`config.mk`:
```
export PLATFORM = ihp-sg13g2
export DESIGN_NAME = multdiv_engine
export DESIGN_NICKNAME = d
export VERILOG_FILES = /design/src/rtl/multdiv_pkg.sv /design/src/rtl/multdiv_iter_cnt.sv /design/src/rtl/multdiv_engine.sv
export SDC_FILE = /design/constraint.sdc
export NUM_CORES = 1
export LEC_CHECK = 0
export BUFFER_PORTS_ARGS = -buffer_cell sg13g2_buf_2
export CAP_MARGIN = 20
export CELL_PAD_IN_SITES_DETAIL_PLACEMENT = 1
export CELL_PAD_IN_SITES_GLOBAL_PLACEMENT = 1
export CORE_MARGIN = 17
export CORE_UTILIZATION = 25
export CTS_BUF_LIST = sg13g2_buf_4 sg13g2_buf_8 sg13g2_buf_16
export DETAILED_ROUTE_END_ITERATION = 10
export PLACE_DENSITY_LB_ADDON = 0.1
export SYNTH_ARGS = -nofsm -noshare
export SYNTH_HDL_FRONTEND = slang
export SYNTH_HIERARCHICAL = 1
export SYNTH_SLANG_ARGS = --single-unit
```
`constraint.sdc`:
```
create_clock -name clock -period 5.8 [get_ports clock]
set_clock_uncertainty 0.2 [all_clocks]
set_input_delay 0.87 -clock clock [delete_from_list [all_inputs] [get_ports clock]]
set_output_delay 0.87 -clock clock [all_outputs]
set_load 0.02 [all_outputs]
```
`src/rtl/multdiv_pkg.sv`:
```
// Shared types and sizing for the iterative signed multiply/divide engine.
package multdiv_pkg;

  localparam int DATA_W = 32;
  localparam int ITER_N = 32;
  localparam int CNT_W  = 5;

  typedef enum logic [1:0] {
    IDLE = 2'd0,
    MUL  = 2'd1,
    DIV  = 2'd2,
    DONE = 2'd3
  } state_e;

  // Two's-complement magnitude; 0x80000000 maps to itself, read as unsigned 2^31.
  function automatic logic [DATA_W-1:0] mag(input logic [DATA_W-1:0] v);
    mag = v[DATA_W-1] ? (~v + {{(DATA_W-1){1'b0}}, 1'b1}) : v;
  endfunction

endpackage

```
`src/rtl/multdiv_iter_cnt.sv`:
```
// Iteration counter for the multdiv engine: synchronous clear, count enable,
// terminal flag on the last iteration.
module multdiv_iter_cnt
  import multdiv_pkg::*;
(
  input  logic clock,
  input  logic reset_n,
  input  logic clear,
  input  logic enable,
  output logic terminal
);

  logic [CNT_W-1:0] count_r;

  // Iteration count register.
  always_ff @(posedge clock or negedge reset_n) begin
    if (!reset_n) begin
      count_r <= {CNT_W{1'b0}};
    end else if (clear) begin
      count_r <= {CNT_W{1'b0}};
    end else if (enable) begin
      count_r <= count_r + {{(CNT_W-1){1'b0}}, 1'b1};
    end else begin
      count_r <= count_r;
    end
  end

  assign terminal = (count_r == CNT_W'(ITER_N - 1));

endmodule

```
`src/rtl/multdiv_engine.sv`:
```
// Iterative signed 32-bit multiply (shift-add) / divide (restoring) on operand
// magnitudes with sign fix-up at completion. MULTDIV_EARLY_EXC_EN: divide by
// zero completes straight from the capture edge instead of running 32 steps.
module multdiv_engine
  import multdiv_pkg::*;
(
  input  logic              clock,
  input  logic              reset_n,
  input  logic [DATA_W-1:0] data_operandA,
  input  logic [DATA_W-1:0] data_operandB,
  input  logic              ctrl_MULT,
  input  logic              ctrl_DIV,
  output logic [DATA_W-1:0] data_result,
  output logic              data_exception,
  output logic              data_resultRDY
);

  state_e              state_r, state_nx_s;
  logic [2*DATA_W-1:0] work_r, work_nx_s;
  logic [DATA_W-1:0]   opb_r, opb_nx_s;
  logic                neg_r, neg_nx_s;
  logic                dz_r, dz_nx_s;
  logic [DATA_W-1:0]   result_r, result_nx_s;
  logic                exc_r, exc_nx_s;
  logic                rdy_r, rdy_nx_s;
  logic                cnt_clr_s, cnt_en_s, cnt_tc_s;

  logic [DATA_W:0]     step_sum_s;
  logic [2*DATA_W-1:0] mul_step_s, prod_s;
  logic                mul_ovf_s;
  logic [DATA_W:0]     rem_sh_s;
  logic                rem_ge_s;
  logic [DATA_W-1:0]   rem_sub_s;
  logic [2*DATA_W-1:0] div_step_s;
  logic [DATA_W-1:0]   quo_s;

  multdiv_iter_cnt u_iter_cnt (
    .clock    (clock),
    .reset_n  (reset_n),
    .clear    (cnt_clr_s),
    .enable   (cnt_en_s),
    .terminal (cnt_tc_s)
  );

  // work_r holds {partial product, multiplier} for MUL and {remainder, dividend/quotient} for DIV.
  assign step_sum_s = {1'b0, work_r[2*DATA_W-1:DATA_W]} + (work_r[0] ? {1'b0, opb_r} : {(DATA_W+1){1'b0}});
  assign mul_step_s = {step_sum_s, work_r[DATA_W-1:1]};
  assign prod_s     = neg_r ? (~mul_step_s + {{(2*DATA_W-1){1'b0}}, 1'b1}) : mul_step_s;
  assign mul_ovf_s  = (prod_s[2*DATA_W-1:DATA_W] != {DATA_W{prod_s[DATA_W-1]}});

  assign rem_sh_s   = work_r[2*DATA_W-1:DATA_W-1];
  assign rem_ge_s   = (rem_sh_s >= {1'b0, opb_r});
  assign rem_sub_s  = rem_sh_s[DATA_W-1:0] - opb_r;
  assign div_step_s = rem_ge_s ? {rem_sub_s, work_r[DATA_W-2:0], 1'b1}
                               : {rem_sh_s[DATA_W-1:0], work_r[DATA_W-2:0], 1'b0};
  assign quo_s      = neg_r ? (~div_step_s[DATA_W-1:0] + {{(DATA_W-1){1'b0}}, 1'b1})
                            : div_step_s[DATA_W-1:0];

  // Next-state, datapath step and completion result selection.
  always_comb begin
    state_nx_s  = state_r;
    work_nx_s   = work_r;
    opb_nx_s    = opb_r;
    neg_nx_s    = neg_r;
    dz_nx_s     = dz_r;
    result_nx_s = result_r;
    exc_nx_s    = exc_r;
    rdy_nx_s    = 1'b0;
    cnt_clr_s   = 1'b0;
    cnt_en_s    = 1'b0;
    if (ctrl_MULT) begin
      state_nx_s = MUL;
      work_nx_s  = {{DATA_W{1'b0}}, mag(data_operandB)};
      opb_nx_s   = mag(data_operandA);
      neg_nx_s   = data_operandA[DATA_W-1] ^ data_operandB[DATA_W-1];
      dz_nx_s    = 1'b0;
      cnt_clr_s  = 1'b1;
    end else if (ctrl_DIV) begin
      state_nx_s = DIV;
      work_nx_s  = {{DATA_W{1'b0}}, mag(data_operandA)};
      opb_nx_s   = mag(data_operandB);
      neg_nx_s   = data_operandA[DATA_W-1] ^ data_operandB[DATA_W-1];
      dz_nx_s    = (data_operandB == {DATA_W{1'b0}});
      cnt_clr_s  = 1'b1;
`ifdef MULTDIV_EARLY_EXC_EN
      if (data_operandB == {DATA_W{1'b0}}) begin
        state_nx_s  = DONE;
        result_nx_s = {DATA_W{1'b0}};
        exc_nx_s    = 1'b1;
        rdy_nx_s    = 1'b1;
      end else begin
        state_nx_s  = DIV;
      end
`endif
    end else begin
      case (state_r)
        MUL: begin
          cnt_en_s  = 1'b1;
          work_nx_s = mul_step_s;
          if (cnt_tc_s) begin
            state_nx_s  = DONE;
            result_nx_s = prod_s[DATA_W-1:0];
            exc_nx_s    = mul_ovf_s;
            rdy_nx_s    = 1'b1;
          end else begin
            state_nx_s  = MUL;
          end
        end
        DIV: begin
          cnt_en_s  = 1'b1;
          work_nx_s = div_step_s;
          if (cnt_tc_s) begin
            state_nx_s  = DONE;
            // Only |0x80000000| / 1 with matching signs yields a positive 2^31.
            result_nx_s = dz_r ? {DATA_W{1'b0}} : quo_s;
            exc_nx_s    = dz_r | (~neg_r & div_step_s[DATA_W-1]);
            rdy_nx_s    = 1'b1;
          end else begin
            state_nx_s  = DIV;
          end
        end
        DONE:    state_nx_s = IDLE;
        default: state_nx_s = IDLE;
      endcase
    end
  end

  // State and registered outputs.
  always_ff @(posedge clock or negedge reset_n) begin
    if (!reset_n) begin
      state_r  <= IDLE;
      work_r   <= {(2*DATA_W){1'b0}};
      opb_r    <= {DATA_W{1'b0}};
      neg_r    <= 1'b0;
      dz_r     <= 1'b0;
      result_r <= {DATA_W{1'b0}};
      exc_r    <= 1'b0;
      rdy_r    <= 1'b0;
    end else begin
      state_r  <= state_nx_s;
      work_r   <= work_nx_s;
      opb_r    <= opb_nx_s;
      neg_r    <= neg_nx_s;
      dz_r     <= dz_nx_s;
      result_r <= result_nx_s;
      exc_r    <= exc_nx_s;
      rdy_r    <= rdy_nx_s;
    end
  end

  assign data_result    = result_r;
  assign data_exception = exc_r;
  assign data_resultRDY = rdy_r;

endmodule

```
`ihp-sg13g2_excerpts/config.mk`:
```
# Excerpt of ihp-sg13g2/config.mk
# A value set with ?= is a default, which the design's own settings replace.
export DONT_USE_CELLS += \
sg13g2_lgcp_1 \
sg13g2_sighold \
sg13g2_slgcp_1 \
sg13g2_dfrbp_2
export IO_PLACER_V ?= Metal2
export IO_PLACER_H ?= Metal3
export MIN_ROUTING_LAYER    ?= Metal2
export MAX_ROUTING_LAYER    ?= Metal5
```
`ihp-sg13g2_excerpts/tech.lef`:
```
# Excerpt of ihp-sg13g2/lef/sg13g2_tech.lef
LAYER Metal1
  TYPE ROUTING ;
  DIRECTION HORIZONTAL ;
  PITCH 0.42 ;
  WIDTH 0.16 ;
END Metal1
LAYER Metal2
  TYPE ROUTING ;
  DIRECTION VERTICAL ;
  PITCH 0.48 ;
  WIDTH 0.20 ;
END Metal2
LAYER Metal3
  TYPE ROUTING ;
  DIRECTION HORIZONTAL ;
  PITCH 0.42 ;
  WIDTH 0.20 ;
END Metal3
LAYER Metal4
  TYPE ROUTING ;
  DIRECTION VERTICAL ;
  PITCH 0.48 ;
  WIDTH 0.20 ;
END Metal4
LAYER Metal5
  TYPE ROUTING ;
  DIRECTION HORIZONTAL ;
  PITCH 0.42 ;
  WIDTH 0.20 ;
END Metal5
# Excerpt of ihp-sg13g2/lef/sg13g2_stdcell.lef
SITE CoreSite
  CLASS CORE ;
  SIZE 0.48 BY 3.78 ;
END CoreSite
```
`ihp-sg13g2_excerpts/setRC.tcl`:
```
# Excerpt of ihp-sg13g2/setRC.tcl
# Resistance in kohm and capacitance in pF, per um of wire. Final timing uses extracted values instead.
set_layer_rc -layer Metal2 -resistance 2.53519E-03 -capacitance 1.69121E-04
set_layer_rc -layer Metal3 -resistance 1.54329E-03 -capacitance 1.82832E-04
set_layer_rc -layer Metal4 -resistance 6.31424E-04 -capacitance 1.66454E-04
set_layer_rc -layer Metal5 -resistance 6.84051E-04 -capacitance 8.57431E-05
set_wire_rc -signal -resistance 2.07259E-03 -capacitance 1.73072E-04
set_wire_rc -clock -resistance 2.48603E-03 -capacitance 1.44812E-04
```
`ihp-sg13g2_excerpts/cells.lib`:
```
/* Parts of the Liberty data used for synthesis and timing (excerpt, values as in the source).
   Cells: for some kinds of gate, the type with the most total area after synthesis (run 1). Some
   cells of the worst setup path after synthesis (run 1) are included. Delay tables are given for
   some arcs of that path, cut to the rows and columns near its slews and loads. Where several
   tables fit an arc's edges, the slowest sets its delay; tables that set no delay on this path are
   left out. The other tables are samples, cut to their first index points. Other cells, attributes
   and tables are omitted. */
/* ihp-sg13g2/lib/sg13g2_stdcell_typ_1p20V_25C.lib */
library (sg13g2_stdcell_typ_1p20V_25C) {
  delay_model : table_lookup;
  capacitive_load_unit (1,pf);
  leakage_power_unit : "1pW";
  time_unit : "1ns";
  voltage_unit : "1V";
  nom_temperature : 25;
  nom_voltage : 1.2;
  operating_conditions (sg13g2_stdcell_typ_1p20V_25C) {
    process : 1;
    temperature : 25;
    voltage : 1.2;
  }
  power_lut_template (POWER_7x7ds1) {
    variable_1 : input_transition_time;
    variable_2 : total_output_net_capacitance;
  }
  lu_table_template (TIMING_DELAY_7x7ds1) {
    variable_1 : input_net_transition;
    variable_2 : total_output_net_capacitance;
  }
  power_lut_template (passive_POWER_7x1ds1) {
    variable_1 : input_transition_time;
  }
  cell (sg13g2_a21oi_1) {
    area : 9.072;
    pin (Y) {
      direction : "output";
      function : "!((A1*A2)+B1)";
      timing () {
        related_pin : "B1";
        timing_sense : negative_unate;
        timing_type : combinational;
        when : "(A1 * !A2)";
        cell_rise (TIMING_DELAY_7x7ds1) {
          index_1 ("0.0186, 0.0966");
          index_2 ("0.001, 0.0234");
          values ( \
            "0.0442518, 0.177882", \
            "0.0714742, 0.213119" \
          );
        }
      }
    }
    pin (A1) {
      direction : "input";
      capacitance : 0.00301392;
      rise_capacitance : 0.00298592;
      fall_capacitance : 0.00304192;
    }
    pin (A2) {
      direction : "input";
      capacitance : 0.00304949;
      rise_capacitance : 0.00309582;
      fall_capacitance : 0.00300316;
    }
    pin (B1) {
      direction : "input";
      capacitance : 0.00287829;
      rise_capacitance : 0.0029488;
      fall_capacitance : 0.00280779;
    }
  }
  cell (sg13g2_buf_1) {
    area : 7.2576;
    pin (X) {
      direction : "output";
      function : "A";
      timing () {
        related_pin : "A";
        timing_sense : positive_unate;
        timing_type : combinational;
        cell_fall (TIMING_DELAY_7x7ds1) {
          index_1 ("0.0186, 0.0966, 0.174");
          index_2 ("0.001, 0.0234");
          values ( \
            "0.0526983, 0.107891", \
            "0.0854813, 0.142136", \
            "0.105421, 0.163464" \
          );
        }
      }
    }
    pin (A) {
      direction : "input";
      capacitance : 0.00226339;
      rise_capacitance : 0.00229273;
      fall_capacitance : 0.00223405;
    }
  }
  cell (sg13g2_dfrbpq_1) {
    area : 48.9888;
    cell_leakage_power : 510.516;
    pin (Q) {
      direction : "output";
      function : "IQ";
    }
    pin (CLK) {
      direction : "input";
      capacitance : 0.00276968;
      rise_capacitance : 0.00296935;
      fall_capacitance : 0.00253673;
      internal_power () {
        rise_power (passive_POWER_7x1ds1) {
          index_1 ("0.0186, 0.0966");
          values ( \
            "0.0110468, 0.0106605" \
          );
        }
      }
    }
    pin (D) {
      direction : "input";
      capacitance : 0.00141962;
      rise_capacitance : 0.00140953;
      fall_capacitance : 0.00142972;
    }
    pin (RESET_B) {
      direction : "input";
      capacitance : 0.00508666;
      rise_capacitance : 0.00509659;
      fall_capacitance : 0.00507838;
    }
    ff (IQ,IQN) {
      clear : "RESET_B'";
      clocked_on : "CLK";
      next_state : "D";
    }
  }
  cell (sg13g2_nand2_1) {
    area : 7.2576;
    cell_leakage_power : 81.2456;
    pin (Y) {
      direction : "output";
      function : "!(A*B)";
    }
    pin (A) {
      direction : "input";
      capacitance : 0.00288593;
      rise_capacitance : 0.00292764;
      fall_capacitance : 0.00284422;
    }
    pin (B) {
      direction : "input";
      capacitance : 0.00297812;
      rise_capacitance : 0.00309603;
      fall_capacitance : 0.0028602;
    }
  }
  cell (sg13g2_nand2b_1) {
    area : 9.072;
    pin (Y) {
      direction : "output";
      function : "!(!A_N*B)";
      timing () {
        related_pin : "B";
        timing_sense : negative_unate;
        timing_type : combinational;
        cell_fall (TIMING_DELAY_7x7ds1) {
          index_1 ("0.0966, 0.174");
          index_2 ("0.001, 0.0234");
          values ( \
            "0.0611691, 0.167966", \
            "0.0754259, 0.198831" \
          );
        }
      }
    }
    pin (A_N) {
      direction : "input";
      capacitance : 0.00224218;
      rise_capacitance : 0.0022721;
      fall_capacitance : 0.00221226;
    }
    pin (B) {
      direction : "input";
      capacitance : 0.00302537;
      rise_capacitance : 0.00314371;
      fall_capacitance : 0.00290704;
    }
  }
  cell (sg13g2_nor3_1) {
    area : 9.072;
    pin (Y) {
      direction : "output";
      function : "!(A+B+C)";
      timing () {
        related_pin : "B";
        timing_sense : negative_unate;
        timing_type : combinational;
        cell_rise (TIMING_DELAY_7x7ds1) {
          index_1 ("0.0186, 0.0966");
          index_2 ("0.001, 0.0234");
          values ( \
            "0.0713288, 0.270165", \
            "0.0964829, 0.298894" \
          );
        }
      }
    }
    pin (A) {
      direction : "input";
      capacitance : 0.00301098;
      rise_capacitance : 0.00297013;
      fall_capacitance : 0.00305182;
    }
    pin (B) {
      direction : "input";
      capacitance : 0.00302226;
      rise_capacitance : 0.00301265;
      fall_capacitance : 0.00303188;
    }
    pin (C) {
      direction : "input";
      capacitance : 0.00289876;
      rise_capacitance : 0.00297618;
      fall_capacitance : 0.00282134;
    }
  }
  cell (sg13g2_nor4_1) {
    area : 10.8864;
    pin (Y) {
      direction : "output";
      function : "!(A+B+C+D)";
      timing () {
        related_pin : "C";
        timing_sense : negative_unate;
        timing_type : combinational;
        cell_rise (TIMING_DELAY_7x7ds1) {
          index_1 ("0.0186, 0.0966, 0.174");
          index_2 ("0.001, 0.0234, 0.039");
          values ( \
            "0.0976314, 0.364548, 0.54786", \
            "0.121566, 0.390387, 0.574334", \
            "0.138547, 0.414868, 0.598958" \
          );
        }
      }
    }
    pin (A) {
      direction : "input";
      capacitance : 0.00298675;
      rise_capacitance : 0.0029524;
      fall_capacitance : 0.00302109;
    }
    pin (B) {
      direction : "input";
      capacitance : 0.003003;
      rise_capacitance : 0.00299387;
      fall_capacitance : 0.00301212;
    }
    pin (C) {
      direction : "input";
      capacitance : 0.00297233;
      rise_capacitance : 0.00298617;
      fall_capacitance : 0.00295848;
    }
    pin (D) {
      direction : "input";
      capacitance : 0.00283259;
      rise_capacitance : 0.00292446;
      fall_capacitance : 0.00274073;
    }
  }
  cell (sg13g2_o21ai_1) {
    area : 9.072;
    cell_leakage_power : 126.64;
    pin (Y) {
      direction : "output";
      function : "!((A1+A2)*B1)";
      internal_power () {
        related_pin : "B1";
        rise_power (POWER_7x7ds1) {
          index_1 ("0.0186, 0.0966, 0.174");
          index_2 ("0.001, 0.0234, 0.039");
          values ( \
            "0.00172614, 0.00224959, 0.00224182", \
            "0.00156982, 0.00200902, 0.00204874", \
            "0.00172095, 0.00186158, 0.00200056" \
          );
        }
      }
    }
    pin (A1) {
      direction : "input";
      capacitance : 0.00337155;
      rise_capacitance : 0.00346418;
      fall_capacitance : 0.00327892;
    }
    pin (A2) {
      direction : "input";
      capacitance : 0.0033406;
      rise_capacitance : 0.00352754;
      fall_capacitance : 0.00315366;
    }
    pin (B1) {
      direction : "input";
      capacitance : 0.00320963;
      rise_capacitance : 0.00329962;
      fall_capacitance : 0.00311964;
    }
  }
  cell (sg13g2_or4_1) {
    area : 14.5152;
    pin (X) {
      direction : "output";
      function : "(A+B+C+D)";
      timing () {
        related_pin : "A";
        timing_sense : positive_unate;
        timing_type : combinational;
        cell_fall (TIMING_DELAY_7x7ds1) {
          index_1 ("0.0186, 0.0966, 0.174");
          index_2 ("0.001, 0.0234");
          values ( \
            "0.186325, 0.273292", \
            "0.21251, 0.299456", \
            "0.231399, 0.318971" \
          );
        }
      }
      timing () {
        related_pin : "D";
        timing_sense : positive_unate;
        timing_type : combinational;
        cell_fall (TIMING_DELAY_7x7ds1) {
          index_1 ("0.0186, 0.0966, 0.174");
          index_2 ("0.001, 0.0234");
          values ( \
            "0.140717, 0.227439", \
            "0.166576, 0.253652", \
            "0.190548, 0.278023" \
          );
        }
      }
    }
    pin (A) {
      direction : "input";
      capacitance : 0.00258785;
      rise_capacitance : 0.00260102;
      fall_capacitance : 0.00257468;
    }
    pin (B) {
      direction : "input";
      capacitance : 0.00249715;
      rise_capacitance : 0.00253225;
      fall_capacitance : 0.00246206;
    }
    pin (C) {
      direction : "input";
      capacitance : 0.00246439;
      rise_capacitance : 0.00251537;
      fall_capacitance : 0.00241342;
    }
    pin (D) {
      direction : "input";
      capacitance : 0.00238229;
      rise_capacitance : 0.00248657;
      fall_capacitance : 0.00227801;
    }
  }
  cell (sg13g2_xnor2_1) {
    area : 14.5152;
    cell_leakage_power : 194.767;
    pin (Y) {
      direction : "output";
      function : "!(A^B)";
    }
    pin (A) {
      direction : "input";
      capacitance : 0.00562179;
      rise_capacitance : 0.00565498;
      fall_capacitance : 0.0055886;
    }
    pin (B) {
      direction : "input";
      capacitance : 0.00508831;
      rise_capacitance : 0.00510961;
      fall_capacitance : 0.00506701;
    }
  }
}
```
* Word level (Yosys, flattened, before mapping)
Cells that the tools add are included. W data, S select, Z words.
Cells by class: $add $sub $neg 7, magnitude comparators 1, equality and inequality tests 6, mux-type cells 38, bitwise logic cells 10, reduce and logical (&&, ||, !) cells 7
Operators with widths (number):
- $mux W32 | 9
- $mux W64 | 4
- $pmux W64 S2 | 1
- $add A32 B1 Y32 const B | 3
- $not A32 Y32 | 3
- $add A64 B1 Y64 const B | 1
- $not A64 Y64 | 1
- $pmux W32 S2 | 1
- $add A32 B32 Y33 | 1
- $ge A33 B32 Y1 | 1
- $logic_not A32 Y1 | 1
- $ne A32 B32 Y1 | 1
- $sub A32 B32 Y32 | 1
- $mux W1 | 16
- $mux W5 | 2
- $mux W2 | 3
- $reduce_bool A2 Y1 | 3
- $add A5 B1 Y5 const B | 1
- $eq A5 B5 Y1 const B | 1
- $reduce_and A5 Y1 | 1
- $ne A2 B2 Y1 const B | 2
- $pmux W2 S2 | 1
- $reduce_bool A4 Y1 | 1
- $not A1 Y1 | 3
- other kinds (7) | 7
Storage, ports and cells: register bits 139, output and inout bits 34, word-level logic and storage cells 78

* Longest topological paths before layout
Gate-level depths: netlist (run 1).
word-level depth 8, gate-level depth with buffers 24

* Modules after synthesis
The synthesis (run 1) kept the hierarchy.
Modules (own cells, without submodules):
- multdiv_engine | instances 1, cells each 2288, area an instance 27502.8 um2, seq. area each 6564.5 um2
- multdiv_iter_cnt | instances 1, cells each 22, area an instance 428.2 um2, seq. area each 244.9 um2

* Worst setup path after synthesis (run 1)
No wires, ideal clock.
path kind input to register, start input data_operandA[0], end register work_r[31], library setup time 0.139 ns, arrival time 3.334 ns, data required time 5.461 ns, slack 2.127 ns, stages 22, path buffers 5, path through or4_1 -> buf_1 -> or4_1 -> buf_1 -> or4_1 -> or4_1 -> buf_1 -> nor3_1 -> nand2b_1 -> nor3_1 -> nand2b_1 -> nor3_1 -> nand2b_1 -> or3_1 -> buf_1 -> or3_1 -> buf_1 -> nor4_1 -> nor2_1 -> a21oi_1 -> nor3_1 -> a221oi_1
Between the ends: longest elaborated chain between the ends 5
Ends and longest elaborated chain:
- start: declaration | RTL line multdiv_engine.sv:9 | input logic [DATA_W-1:0] data_operandA,
- $not A32 Y32 | RTL line multdiv_pkg.sv:17 | mag = v[DATA_W-1] ? (~v + {{(DATA_W-1){1'b0}}, 1'b1}) : v;
- $add A32 B1 Y32 | RTL line multdiv_pkg.sv:17
- $mux W32 | RTL line multdiv_pkg.sv:17
- $mux W64 | RTL line multdiv_engine.sv:78 | end else if (ctrl_DIV) begin
- $mux W64 | RTL line multdiv_engine.sv:71 | if (ctrl_MULT) begin
- end signal: assignment | RTL line multdiv_engine.sv:132 | work_r <= {(2*DATA_W){1'b0}};
- end signal: assignment | RTL line multdiv_engine.sv:141 | work_r <= work_nx_s;
- end: declaration | RTL line multdiv_engine.sv:19 | logic [2*DATA_W-1:0] work_r, work_nx_s;
Every way passes these cells. A chain may end at the register's enable or synchronous reset.

* Worst setup path after layout (run 1)
start register work_r[0], end register exc_r, in the netlist data_exception
Between the ends: longest elaborated chain between the ends 8
Ends and longest elaborated chain:
- $mux W32 (*) | RTL line multdiv_engine.sv:46 | assign step_sum_s = {1'b0, work_r[2*DATA_W-1:DATA_W]} + (work_r[0] ? {1'b0, opb_r} : {(DATA_W+1){1'b0}});
- $add A32 B32 Y33 (*) | RTL line multdiv_engine.sv:46
- $not A64 Y64 | RTL line multdiv_engine.sv:48 | assign prod_s = neg_r ? (~mul_step_s + {{(2*DATA_W-1){1'b0}}, 1'b1}) : mul_step_s;
- $add A64 B1 Y64 | RTL line multdiv_engine.sv:48
- $mux W64 (*) | RTL line multdiv_engine.sv:48
- $ne A32 B32 Y1 (*) | RTL line multdiv_engine.sv:49 | assign mul_ovf_s = (prod_s[2*DATA_W-1:DATA_W] != {DATA_W{prod_s[DATA_W-1]}});
- $mux W1 (*) | RTL line multdiv_engine.sv:100 | if (cnt_tc_s) begin
- $pmux W1 S2 (*) | RTL line multdiv_engine.sv:96 | case (state_r)
- end signal: assignment | RTL line multdiv_engine.sv:146 | exc_r <= exc_nx_s;
- end: declaration | RTL line multdiv_engine.sv:24 | logic exc_r, exc_nx_s;
Every way passes the cells marked *; elsewhere a longest branch is shown, timed or not. The select of a mux whose other input is x is not followed.

* The excerpt's cells in the synthesized netlist (run 1)
Cells by type:
- dfrbpq_1 | number 139, total area 6809.4 um2
- o21ai_1 | number 267, total area 2422.2 um2
- xnor2_1 | number 159, total area 2307.9 um2
- nand2_1 | number 262, total area 1901.5 um2
- buf_1 | number 255, total area 1850.7 um2
- a21oi_1 | number 160, total area 1451.5 um2
- nor3_1 | number 54, total area 489.9 um2
- nand2b_1 | number 44, total area 399.2 um2
- or4_1 | number 18, total area 261.3 um2
- nor4_1 | number 22, total area 239.5 um2
- types not in the excerpt (24) | number 930, total area 9797.9 um2
- all cells | number 2310, total area 27931.0 um2

* Slew, load and delay along the worst setup path after synthesis (run 1)
No wires, ideal clock.
Launch: path kind input to register, arrival at the input port 0.8700 ns
Arc by arc:
- or4_1 | arc A->X, edge in and out fall->fall, input transition 0.0000 ns, fanout 1, load 0.0022 pF, cell delay 0.1849 ns
- buf_1 | arc A->X, edge in and out fall->fall, input transition 0.0396 ns, fanout 4, load 0.0111 pF, cell delay 0.0866 ns
- or4_1 | arc D->X, edge in and out fall->fall, input transition 0.0444 ns, fanout 1, load 0.0022 pF, cell delay 0.1540 ns
- buf_1 | arc A->X, edge in and out fall->fall, input transition 0.0396 ns, fanout 4, load 0.0107 pF, cell delay 0.0857 ns
- or4_1 | arc C->X, edge in and out fall->fall, input transition 0.0432 ns, fanout 3, load 0.0074 pF, cell delay 0.1991 ns
- or4_1 | arc D->X, edge in and out fall->fall, input transition 0.0560 ns, fanout 1, load 0.0022 pF, cell delay 0.1579 ns
- buf_1 | arc A->X, edge in and out fall->fall, input transition 0.0397 ns, fanout 4, load 0.0123 pF, cell delay 0.0897 ns
- nor3_1 | arc B->Y, edge in and out fall->rise, input transition 0.0479 ns, fanout 2, load 0.0061 pF, cell delay 0.1267 ns
- nand2b_1 | arc B->Y, edge in and out rise->fall, input transition 0.1174 ns, fanout 3, load 0.0088 pF, cell delay 0.1039 ns
- nor3_1 | arc C->Y, edge in and out fall->rise, input transition 0.0736 ns, fanout 2, load 0.0061 pF, cell delay 0.1194 ns
- nand2b_1 | arc B->Y, edge in and out rise->fall, input transition 0.1222 ns, fanout 3, load 0.0088 pF, cell delay 0.1052 ns
- nor3_1 | arc C->Y, edge in and out fall->rise, input transition 0.0742 ns, fanout 2, load 0.0061 pF, cell delay 0.1196 ns
- nand2b_1 | arc B->Y, edge in and out rise->fall, input transition 0.1222 ns, fanout 3, load 0.0083 pF, cell delay 0.1026 ns
- or3_1 | arc C->X, edge in and out fall->fall, input transition 0.0715 ns, fanout 1, load 0.0022 pF, cell delay 0.1362 ns
- buf_1 | arc A->X, edge in and out fall->fall, input transition 0.0324 ns, fanout 3, load 0.0083 pF, cell delay 0.0766 ns
- or3_1 | arc C->X, edge in and out fall->fall, input transition 0.0361 ns, fanout 1, load 0.0022 pF, cell delay 0.1232 ns
- buf_1 | arc A->X, edge in and out fall->fall, input transition 0.0321 ns, fanout 4, load 0.0122 pF, cell delay 0.0862 ns
- nor4_1 | arc C->Y, edge in and out fall->rise, input transition 0.0475 ns, fanout 2, load 0.0061 pF, cell delay 0.1673 ns
- nor2_1 | arc B->Y, edge in and out rise->fall, input transition 0.1648 ns, fanout 1, load 0.0028 pF, cell delay 0.0610 ns
- a21oi_1 | arc B1->Y, edge in and out fall->rise, input transition 0.0425 ns, fanout 1, load 0.0030 pF, cell delay 0.0646 ns
- nor3_1 | arc C->Y, edge in and out rise->fall, input transition 0.0557 ns, fanout 1, load 0.0028 pF, cell delay 0.0398 ns
- a221oi_1 | arc C1->Y, edge in and out fall->rise, input transition 0.0456 ns, fanout 1, load 0.0014 pF, cell delay 0.0738 ns
End of the path: arrival time 3.3339 ns, data required time 5.4610 ns, slack 2.1271 ns

==> reports/qor.csv, run 1 <==
metric;value;unit
outcome;complete, but fails checks;
violated checks;fanout limit;
DR DRC count;0;
worst vdd ir;3285;uV
post-synthesis mux area share;1.169;%
critical path startpoint category;register;
Max clock buf depth;3;
Yosys cell types;34;
PostCTS Resize Cnt;0;
post-synthesis xor/xnor area fraction;13.67;%
Setup Fix Bufs, Post-CTS;0;
CTS buffer count;49;
reg2reg setup slack;1500;ps
headroom to the max-slew limit;62.84;%
clock share of power;42.0;%
dpl hpwl;73550;um
Total Routing Usage GR;8.589;%
htree depth;5;
FP Rows;87;
Compound-Gate Fraction of Synth Area;24.23;%
initial antenna violation count;0;
fin nets;2452;
Power Internal;2.925;mW
Register Area;6809;sq um
worst endpoint required time;5790;ps
fin crit share;74.13;%
static leakage;4872;nW
worst-skew pair later-pin latency;320;ps
crit-path max FO;8;
Avg Inst Size Synth;12.09;sq um
Starting DRT DRC Count;775;
fmax;0.2326;GHz
Layout fillers;8350;
syn_nets;2378;
largest family of logic cells by synthesized area;simple AND/OR/NAND/NOR gates;
critical path cell sequence;buf_1 > buf_1 > buf_1 > buf_1 > nand2_1 > xor2_1 > nor3_1 > nand2_1 > nor2_1 > a22oi_1 > and3_1 > nor3_1 > nand4_1 > nor4_2 > nand3_1 > mux2_1 > or4_1 > nor4_1 > and4_1 > mux2_1 > o21ai_1;
slew of the pin with the lowest slew margin;931.7;ps
Worst Setup End Kind;register;
Reg2Reg Depth;21;
cell count after synthesis;2310;
Fin. Hold Viols;0;
largest net degree at the start of global routing;17;
I/O pin count;102;
Die X;368.3;um
Hold Path Sink;data_result[10]$_DFFE_PN0P_;
Synth Flop Type;dfrbpq_1;
first-pass GRT wire length;133300;um
vias in the first global route;17210;
gp weighted congestion;0.4976;
top-area cell type share of the netlist area;24.38;%
post-synthesis simple-gate area fraction;26.61;%
CTS tree;built;
DIE HEIGHT;368.3;um
minimum clock period;4299;ps
# Taps;0;
Hold Crit Start;data_result[10]$_DFFE_PN0P_;
initial core utilization;25.46;%
global route overflow;0;
Root Driver;buf_16;
CP arrival;4290;ps
synthesis warning total;4;
Gate power share;21.9;%
sequential-to-total area share from yosys stat;24.38;%
leading area contributor after synthesis;dfrbpq_1;
area used by multi-input combinational logic;18350;sq um
Layout Cells excl Fill;2393;
CORE AREA;109700;sq um
IO Port Bufs;101;
share of layout cells above drive strength 1;6.686;%
sequential power share;36.1;%
cell mode on critical path;buf_1;
worst r2r dst;data_exception$_DFFE_PN0P_;
min-delay worst type;reg2reg;
Sw Ratio;27.98;%
vias per cell;6.769;
Setup CP Type;reg2reg;
launching point of the worst reg2reg path;work_r[0]$_DFFE_PN0P_;
slowest stage cell, crit path;nor4_2;
drt total wl;89990;um
Antenna Cells;0;
area delta synth->final;8.658;%
RSZ-0062 raised after global routing;no;
first-pass iteration count of the detailed router;5;
vias;16200;
placed cells;2333;
PwrDens;134.0;nW/um^2
Syn Std Cell Area;27930;sq um
pins over their fanout limit;1;
wire per inst;37.61;um
CP max stage delay;380;ps
synthesis-stage register bit count;139;
clock sink count;139;
die area;135600;sq um
Antenna Nets Post-Route;0;
final slew viol count;0;
hold_buf cts;0;
CTS clk-pin slew, worst paths;20;ps
Min-Delay Path Depth;2;
Synth area leaders;dfrbpq_1 (24%), o21ai_1 (8.7%), xnor2_1 (8.3%);
TNS Setup;0;ps
max capacitance violation total;0;
setup violators final;0;
P_sw;1.138;mW
stage by stage:
| step | total power [mW] | util [%] | setup slack [ps] | cell area [sq um] | hold WS [ps] |
|---|---|---|---|---|---|
| floorplan | 2.085 | - | 2127 | 27930 | 105.4 |
| global placement | 2.366 | 25.59 | 1327 | 28070 | 90.84 |
| detailed placement | 2.370 | 25.59 | 1228 | 28070 | 87.76 |
| CTS | 4.090 | 27.67 | 1457 | 30350 | 105.6 |
| global route | 4.251 | 27.67 | 1071 | 30350 | 123.2 |
| finish | 4.068 | 27.67 | 1501 | 30350 | 104.3 |
cells in the mapped netlist (11+ instances only):
cell        n
buf_2      26
buf_4      12
and4_1     11
nand2_1   262
and3_1     16
nand2b_1   44
dfrbpq_1  139
or4_1      18
nand3b_1   13
inv_1      73
nor3_1     54
a21o_1     51
or2_1      41
nor2_1    201
or3_1      12
nor2b_1    38
a21oi_1   160
xor2_1    104
a22oi_1    92
mux2_1     18
nor4_1     22
nand3_1    68
and2_1     38
xnor2_1   159
o21ai_1   267
a221oi_1   86
buf_1     255
nand4_1    16
metal layers:
layer   GRT usage, %  up-vias  wire length [um]
Metal1             -     8173                 -
Metal5             0        -                36
Metal4        0.1516        4              1534
Metal3         14.24      210             41290
Metal2         20.59     7811             47140
sequential cells by signal, indices dropped and copies added, names as in the netlist:
| name | count |
|---|---|
| work_r | 64 |
| data_result | 32 |
| opb_r | 32 |
| u_iter_cnt/count_r | 5 |
| state_r | 2 |
| data_exception | 1 |
| data_resultRDY | 1 |
| dz_r | 1 |
| neg_r | 1 |
power by group through the flow:
stage	clock, mW	sequential, mW	combinational, mW
final	1.71	1.47	0.893
after global routing	1.77	1.48	0.996
after CTS	1.72	1.47	0.898
after detailed placement	0	1.48	0.891
after global placement	0	1.48	0.888
after floorplan	0	1.39	0.696
layout make-up:
cell class | count | area share (%)
Inverter | 73 | 1.309
Clock inverter | 11 | 0.1973
Clock buffer | 49 | 7.323
Multi-Input combinational cell | 1800 | 60.45
Sequential cell | 139 | 22.43
Timing Repair Buffer | 321 | 8.285
layout by cell type, fill, tap and decap left out, types with 84 or more instances in the layout:
cell type and count:
a21oi_1 160, a221oi_1 86, a22oi_1 92, buf_1 219, buf_2 102, dfrbpq_1 139, inv_1 84, nand2_1 262
nor2_1 201, o21ai_1 267, xnor2_1 159, xor2_1 104
cell families (layout without fill, tap and decap cells):
group	count (synthesis)	count (layout)
and+or+nand+nor	863	863
AOI/OAI and AO/OA	656	656
buffers and inverters	371	454
xor gates and xnor gates	263	263
DFF	139	139
muxes	18	18
worst max-delay path, delay by kind of cell, from the launching register on:
family	cells	cell delay (ps)
simple gates	12	2220
buf+inv	4	770
compound gates	2	320
mux	2	280
flops	1	240
xor+xnor	1	160
worst max-delay path by stage:
stage	slack [ps]	endpoint	startpoint
after CTS	1460	data_exception$_DFFE_PN0P_	work_r[0]$_DFFE_PN0P_
after floorplan	2130	work_r[31]$_DFFE_PN0P_	data_operandA[0]
final	1500	data_exception$_DFFE_PN0P_	work_r[0]$_DFFE_PN0P_
after global placement	1330	opb_r[31]$_DFFE_PN0P_	data_operandB[0]
after detailed placement	1230	opb_r[31]$_DFFE_PN0P_	data_operandB[0]
after global routing	1070	data_exception$_DFFE_PN0P_	work_r[0]$_DFFE_PN0P_
(Power assumes the default switching activity.)
==> run 2, diff against run 1 <==
==> constraint.sdc (replaced) <==
create_clock -name clock -period 3.54 [get_ports clock]
set_clock_uncertainty 0.2 [all_clocks]
set_input_delay 0.531 -clock clock [delete_from_list [all_inputs] [get_ports clock]]
set_output_delay 0.531 -clock clock [all_outputs]
set_load 0.02 [all_outputs]
==> reports/qor.csv, run 2 (synthesis gave the netlist of run 1 again) <==
metric;value;unit
first-pass GRT wire length;139000;um
area delta synth->final;16.88;%
FP Rows;87;
setup violators final;0;
# Taps;0;
most common cell after layout, fill and taps aside;buf_1;
I/O pin count;102;
drt total wl;94280;um
dpl hpwl;78510;um
worst vdd ir;7210;uV
final slew viol count;0;
Setup CP Type;reg2reg;
CP max stage delay;270;ps
PwrDens;209.0;nW/um^2
pins over their fanout limit;1;
worst endpoint required time;3520;ps
Crit path max-delay family;simple AND/OR/NAND/NOR gates;
violated checks;fanout limit;
Setup crit end;data_exception$_DFFE_PN0P_;
CP startpoint;work_r[0]$_DFFE_PN0P_;
critical path cell sequence;buf_8 > and3_1 > nor3_1 > and2_1 > a221oi_1 > o21ai_1 > buf_2 > a22oi_1 > buf_1 > a21oi_1 > buf_2 > or4_1 > nand3_1 > and3_1 > buf_1 > and2_2 > nand4_1 > buf_2 > buf_1 > nand2_1 > xor2_1 > and4_1 > mux2_1 > o21ai_1;
vias per cell;6.513;
Root Driver;buf_16;
Reg2Reg Depth;24;
headroom to the max-slew limit;77.14;%
wire per inst;35.64;um
CTS buffer count;49;
DR DRC count;0;
CP arrival;3460;ps
CTS clk-pin slew, worst paths;20;ps
Antenna Cells;0;
hold_buf cts;0;
fin util;29.76;%
most frequent cells in the layout;buf_1 (411), o21ai_1 (267), nand2_1 (261), nor2_1 (200);
reg2reg setup slack;60;ps
launching point of the worst reg2reg path;work_r[0]$_DFFE_PN0P_;
first-pass iteration count of the detailed router;5;
Starting DRT DRC Count;847;
fmax;0.2873;GHz
Antenna Nets Post-Route;0;
htree depth;5;
Area after DPL;30090;sq um
crit-path max FO;7;
min-delay worst type;reg2reg;
Worst Path Buf+Inv;7;
CTS tree;built;
Crit. path cell count;24;
CORE AREA;109700;sq um
max reg flops;64;
final hold slack;104.7;ps
outcome;complete, but fails checks;
RSZ-0062 raised after global routing;yes;
fin nets;2704;
Worst Setup End Kind;register;
clock sink count;139;
worst r2r dst;data_exception$_DFFE_PN0P_;
max capacitance violation total;0;
slowest stage cell, crit path;dfrbpq_1;
vias;17230;
initial core utilization;25.46;%
total power;6.825;mW
Die X;368.3;um
fin crit share;98.33;%
Max clock buf depth;3;
share of layout cells above drive strength 1;9.112;%
critical path startpoint category;register;
minimum clock period;3481;ps
DIE HEIGHT;368.3;um
Fin. Hold Viols;0;
Biggest register;work_r;
worst-skew pair later-pin latency;320;ps
TNS Setup;0;ps
global route overflow;0;
vias in the first global route;18100;
largest net degree at the start of global routing;17;
initial antenna violation count;0;
IO Port Bufs;101;
static leakage;4734;nW
die area;135600;sq um
gp weighted congestion;0.4985;
Total Routing Usage GR;8.951;%
Post-Layout Inst Area;32650;sq um
slew of the pin with the lowest slew margin;573.3;ps
run 2: cell count changes in the layout (fill, tap and decap cells not counted), sizes merged:
cell  before  now
buf      370  622
run 2: metal layers:
metal	up-vias	wire length, um	GRT usage [%]
Metal5	-	0	0
Metal4	0	987	0.04641
Metal3	184	42190	14.47
Metal2	8351	51090	22.02
Metal1	8692	-	-
run 2: where the power goes:
group | internal (mW) | switching [mW]
clock network | 2.01 | 0.769
logic | 0.646 | 1.04
registers | 2.25 | 0.101
total | 4.91 | 1.91
run 2: timing repair:
item	CTS	global route
gates cloned	0	0
setup endpoints to repair	1	65
pin swaps	1	27
setup buffers	2	13
resized for setup	6	26
run 2: worst min-delay path: stages, from the launching register on:
cell and delay [ps]:
dfrbpq_1 180, nand2_1 40, o21ai_1 50
run 2: area by class of cell:
class,instances,area [sq um]
Clock buffer,49,2223
Sequential cell,139,6819
Multi-Input combinational cell,1800,18440
Inverter,73,399.2
Clock inverter,11,59.88
Timing Repair Buffer,573,4707
Fill cell,8358,77060
run 2: worst min-delay path by stage:
| stage | from | cells past startpoint | end |
|---|---|---|---|
| floorplan | work_r[48]$_DFFE_PN0P_ | 2 | work_r[48]$_DFFE_PN0P_ |
| finish | data_result[0]$_DFFE_PN0P_ | 2 | data_result[0]$_DFFE_PN0P_ |
| global route | data_result[17]$_DFFE_PN0P_ | 2 | data_result[17]$_DFFE_PN0P_ |
| detailed placement | data_result[0]$_DFFE_PN0P_ | 2 | data_result[0]$_DFFE_PN0P_ |
| CTS | data_result[0]$_DFFE_PN0P_ | 2 | data_result[0]$_DFFE_PN0P_ |
| global placement | data_result[0]$_DFFE_PN0P_ | 2 | data_result[0]$_DFFE_PN0P_ |
run 2: per-stage QoR:
stage	std cells	setup WS (ps)
2_1_floorplan	2310	170.0
5_1_grt	2645	-107.0
3_3_place_gp	2571	-245.0
6_report	2645	59.29
4_1_cts	2633	38.90
3_5_place_dp	2571	-304.6
==> run 3, diff against run 2 <==
--- a/config.mk
+++ b/config.mk
@@ -13,7 +13,7 @@
 export CORE_UTILIZATION = 25
 export CTS_BUF_LIST = sg13g2_buf_4 sg13g2_buf_8 sg13g2_buf_16
 export DETAILED_ROUTE_END_ITERATION = 10
-export PLACE_DENSITY_LB_ADDON = 0.1
+export PLACE_DENSITY = 0.55
 export SYNTH_ARGS = -nofsm -noshare
 export SYNTH_HDL_FRONTEND = slang
 export SYNTH_HIERARCHICAL = 1
==> reports/qor.csv, run 3 (synthesis gave the netlist of run 1 again) <==
metric;value;unit
Worst Setup Slack, final;105.0;ps
static leakage;4718;nW
fmax;0.2911;GHz
launching point of the worst reg2reg path;work_r[36]$_DFFE_PN0P_;
routed wl Metal3;39720;um
crit-path max FO;6;
CORE AREA;109700;sq um
min-delay worst type;reg2reg;
largest net degree at the start of global routing;17;
total power;6.806;mW
vias;17470;
most common cell after layout, fill and taps aside;buf_1;
die area;135600;sq um
outcome;complete, but fails checks;
CTS clk-pin slew, worst paths;20;ps
Total Routing Usage GR;8.396;%
clock sink count;139;
area delta synth->final;16.96;%
Reg2Reg Depth;24;
placed cells;2537;
Post-Layout Inst Area;32670;sq um
RSZ-0062 raised after global routing;yes;
violated checks;fanout limit;
share of layout cells above drive strength 1;8.769;%
Metal4 wire len;2399;um
FP Rows;87;
Layout Cells excl Fill;2657;
final slew viol count;0;
CTS tree;built;
headroom to the max-slew limit;72.45;%
Min-Delay Path Depth;2;
DR DRC count;0;
worst vdd ir;14240;uV
area used by multi-input combinational logic;18430;sq um
vias per cell;6.574;
IO Port Bufs;101;
final hold slack;101.0;ps
Root Driver;buf_16;
Layout fillers;8365;
most frequent cells in the layout;buf_1 (430), o21ai_1 (267), nand2_1 (261), nor2_1 (201);
WL Metal2;47530;um
worst-skew pair later-pin latency;300;ps
Antenna Cells;0;
vias in the first global route;17920;
htree depth;5;
reg2reg setup slack;100;ps
setup violators final;0;
initial core utilization;25.46;%
Area after DPL;29800;sq um
slew of the pin with the lowest slew margin;690.7;ps
drt total wl;89650;um
Die X;368.3;um
initial antenna violation count;0;
minimum clock period;3435;ps
fin crit share;97.03;%
Setup CP Type;reg2reg;
Register Area;6819;sq um
Fin. Hold Viols;0;
DIE HEIGHT;368.3;um
Worst Setup End Kind;register;
TNS Setup;0;ps
Biggest register;work_r;
I/O pin count;102;
pre-CTS setup slack;-203.6;ps
pins over their fanout limit;1;
fin util;29.78;%
dpl hpwl;73860;um
PwrDens;208.3;nW/um^2
max capacitance violation total;0;
worst r2r dst;data_exception$_DFFE_PN0P_;
critical path startpoint category;register;
max reg flops;64;
Hold Path Sink;data_result[22]$_DFFE_PN0P_;
Hold Crit Start;data_result[22]$_DFFE_PN0P_;
Max clock buf depth;3;
global route overflow;0;
worst endpoint required time;3520;ps
gp weighted congestion;0.5148;
first-pass iteration count of the detailed router;5;
fin nets;2716;
wire per inst;33.74;um
CTS buffer count;49;
# Taps;0;
first-pass GRT wire length;133900;um
Starting DRT DRC Count;983;
Antenna Nets Post-Route;0;
CP arrival;3410;ps
[run 3: how the worst max path moves through the flow]
stage                           startpoint                         end  slack (ps)  cells past startpoint
floorplan            work_r[2]$_DFFE_PN0P_  data_exception$_DFFE_PN0P_         170                     23
global placement          data_operandB[1]      work_r[31]$_DFFE_PN0P_        -170                     20
detailed placement        data_operandB[1]       opb_r[31]$_DFFE_PN0P_        -200                     20
CTS                 work_r[32]$_DFFE_PN0P_  data_exception$_DFFE_PN0P_          10                     22
global route        work_r[32]$_DFFE_PN0P_  data_exception$_DFFE_PN0P_        -110                     23
finish              work_r[36]$_DFFE_PN0P_  data_exception$_DFFE_PN0P_         100                     24
[run 3: worst max-delay path, cell delays in order, from the launching register on]
cell      delay, ps
dfrbpq_1        240
buf_1           190
inv_2           130
xnor2_1         180
xor2_1          200
buf_1           100
buf_1            70
buf_1            60
buf_1            70
buf_1            60
buf_1            70
buf_1            90
buf_1            80
nand3_1          90
nand2_1          70
a22oi_1          90
a221oi_1        200
o21ai_1          90
a221oi_1        140
nand4_1         140
or4_1           220
nor4_1          170
and4_1          190
mux2_1          110
o21ai_1          60
[run 3: layout make-up]
class | instances | share of cell area (%)
timing repair buffer | 585 | 14.51
clock buffer | 49 | 6.803
inverter | 73 | 1.222
clock inverter | 11 | 0.1833
sequential | 139 | 20.87
multi-input combinational | 1800 | 56.42
[run 3: what timing repair did]
action | 4_1_cts | 5_1_grt
resized for setup | 2 | 31
hold buffers | 0 | 0
pin swaps | 4 | 39
endpoints found under the setup margin | 1 | 20
setup buffers | 9 | 52
[run 3: power breakdown]
group          internal, mW  switching, mW  total [mW]
clock network          2.01          0.754        2.77
logic                 0.650           1.04        1.69
registers              2.25         0.0895        2.34
total                  4.91           1.89        6.81
[run 3: layer usage]
layer | part of all wire (%) | track usage (%)
Metal5 | 0 | 0
Metal3 | 44 | 13.46
Metal2 | 53 | 20.73
Metal4 | 2.7 | 0.1268
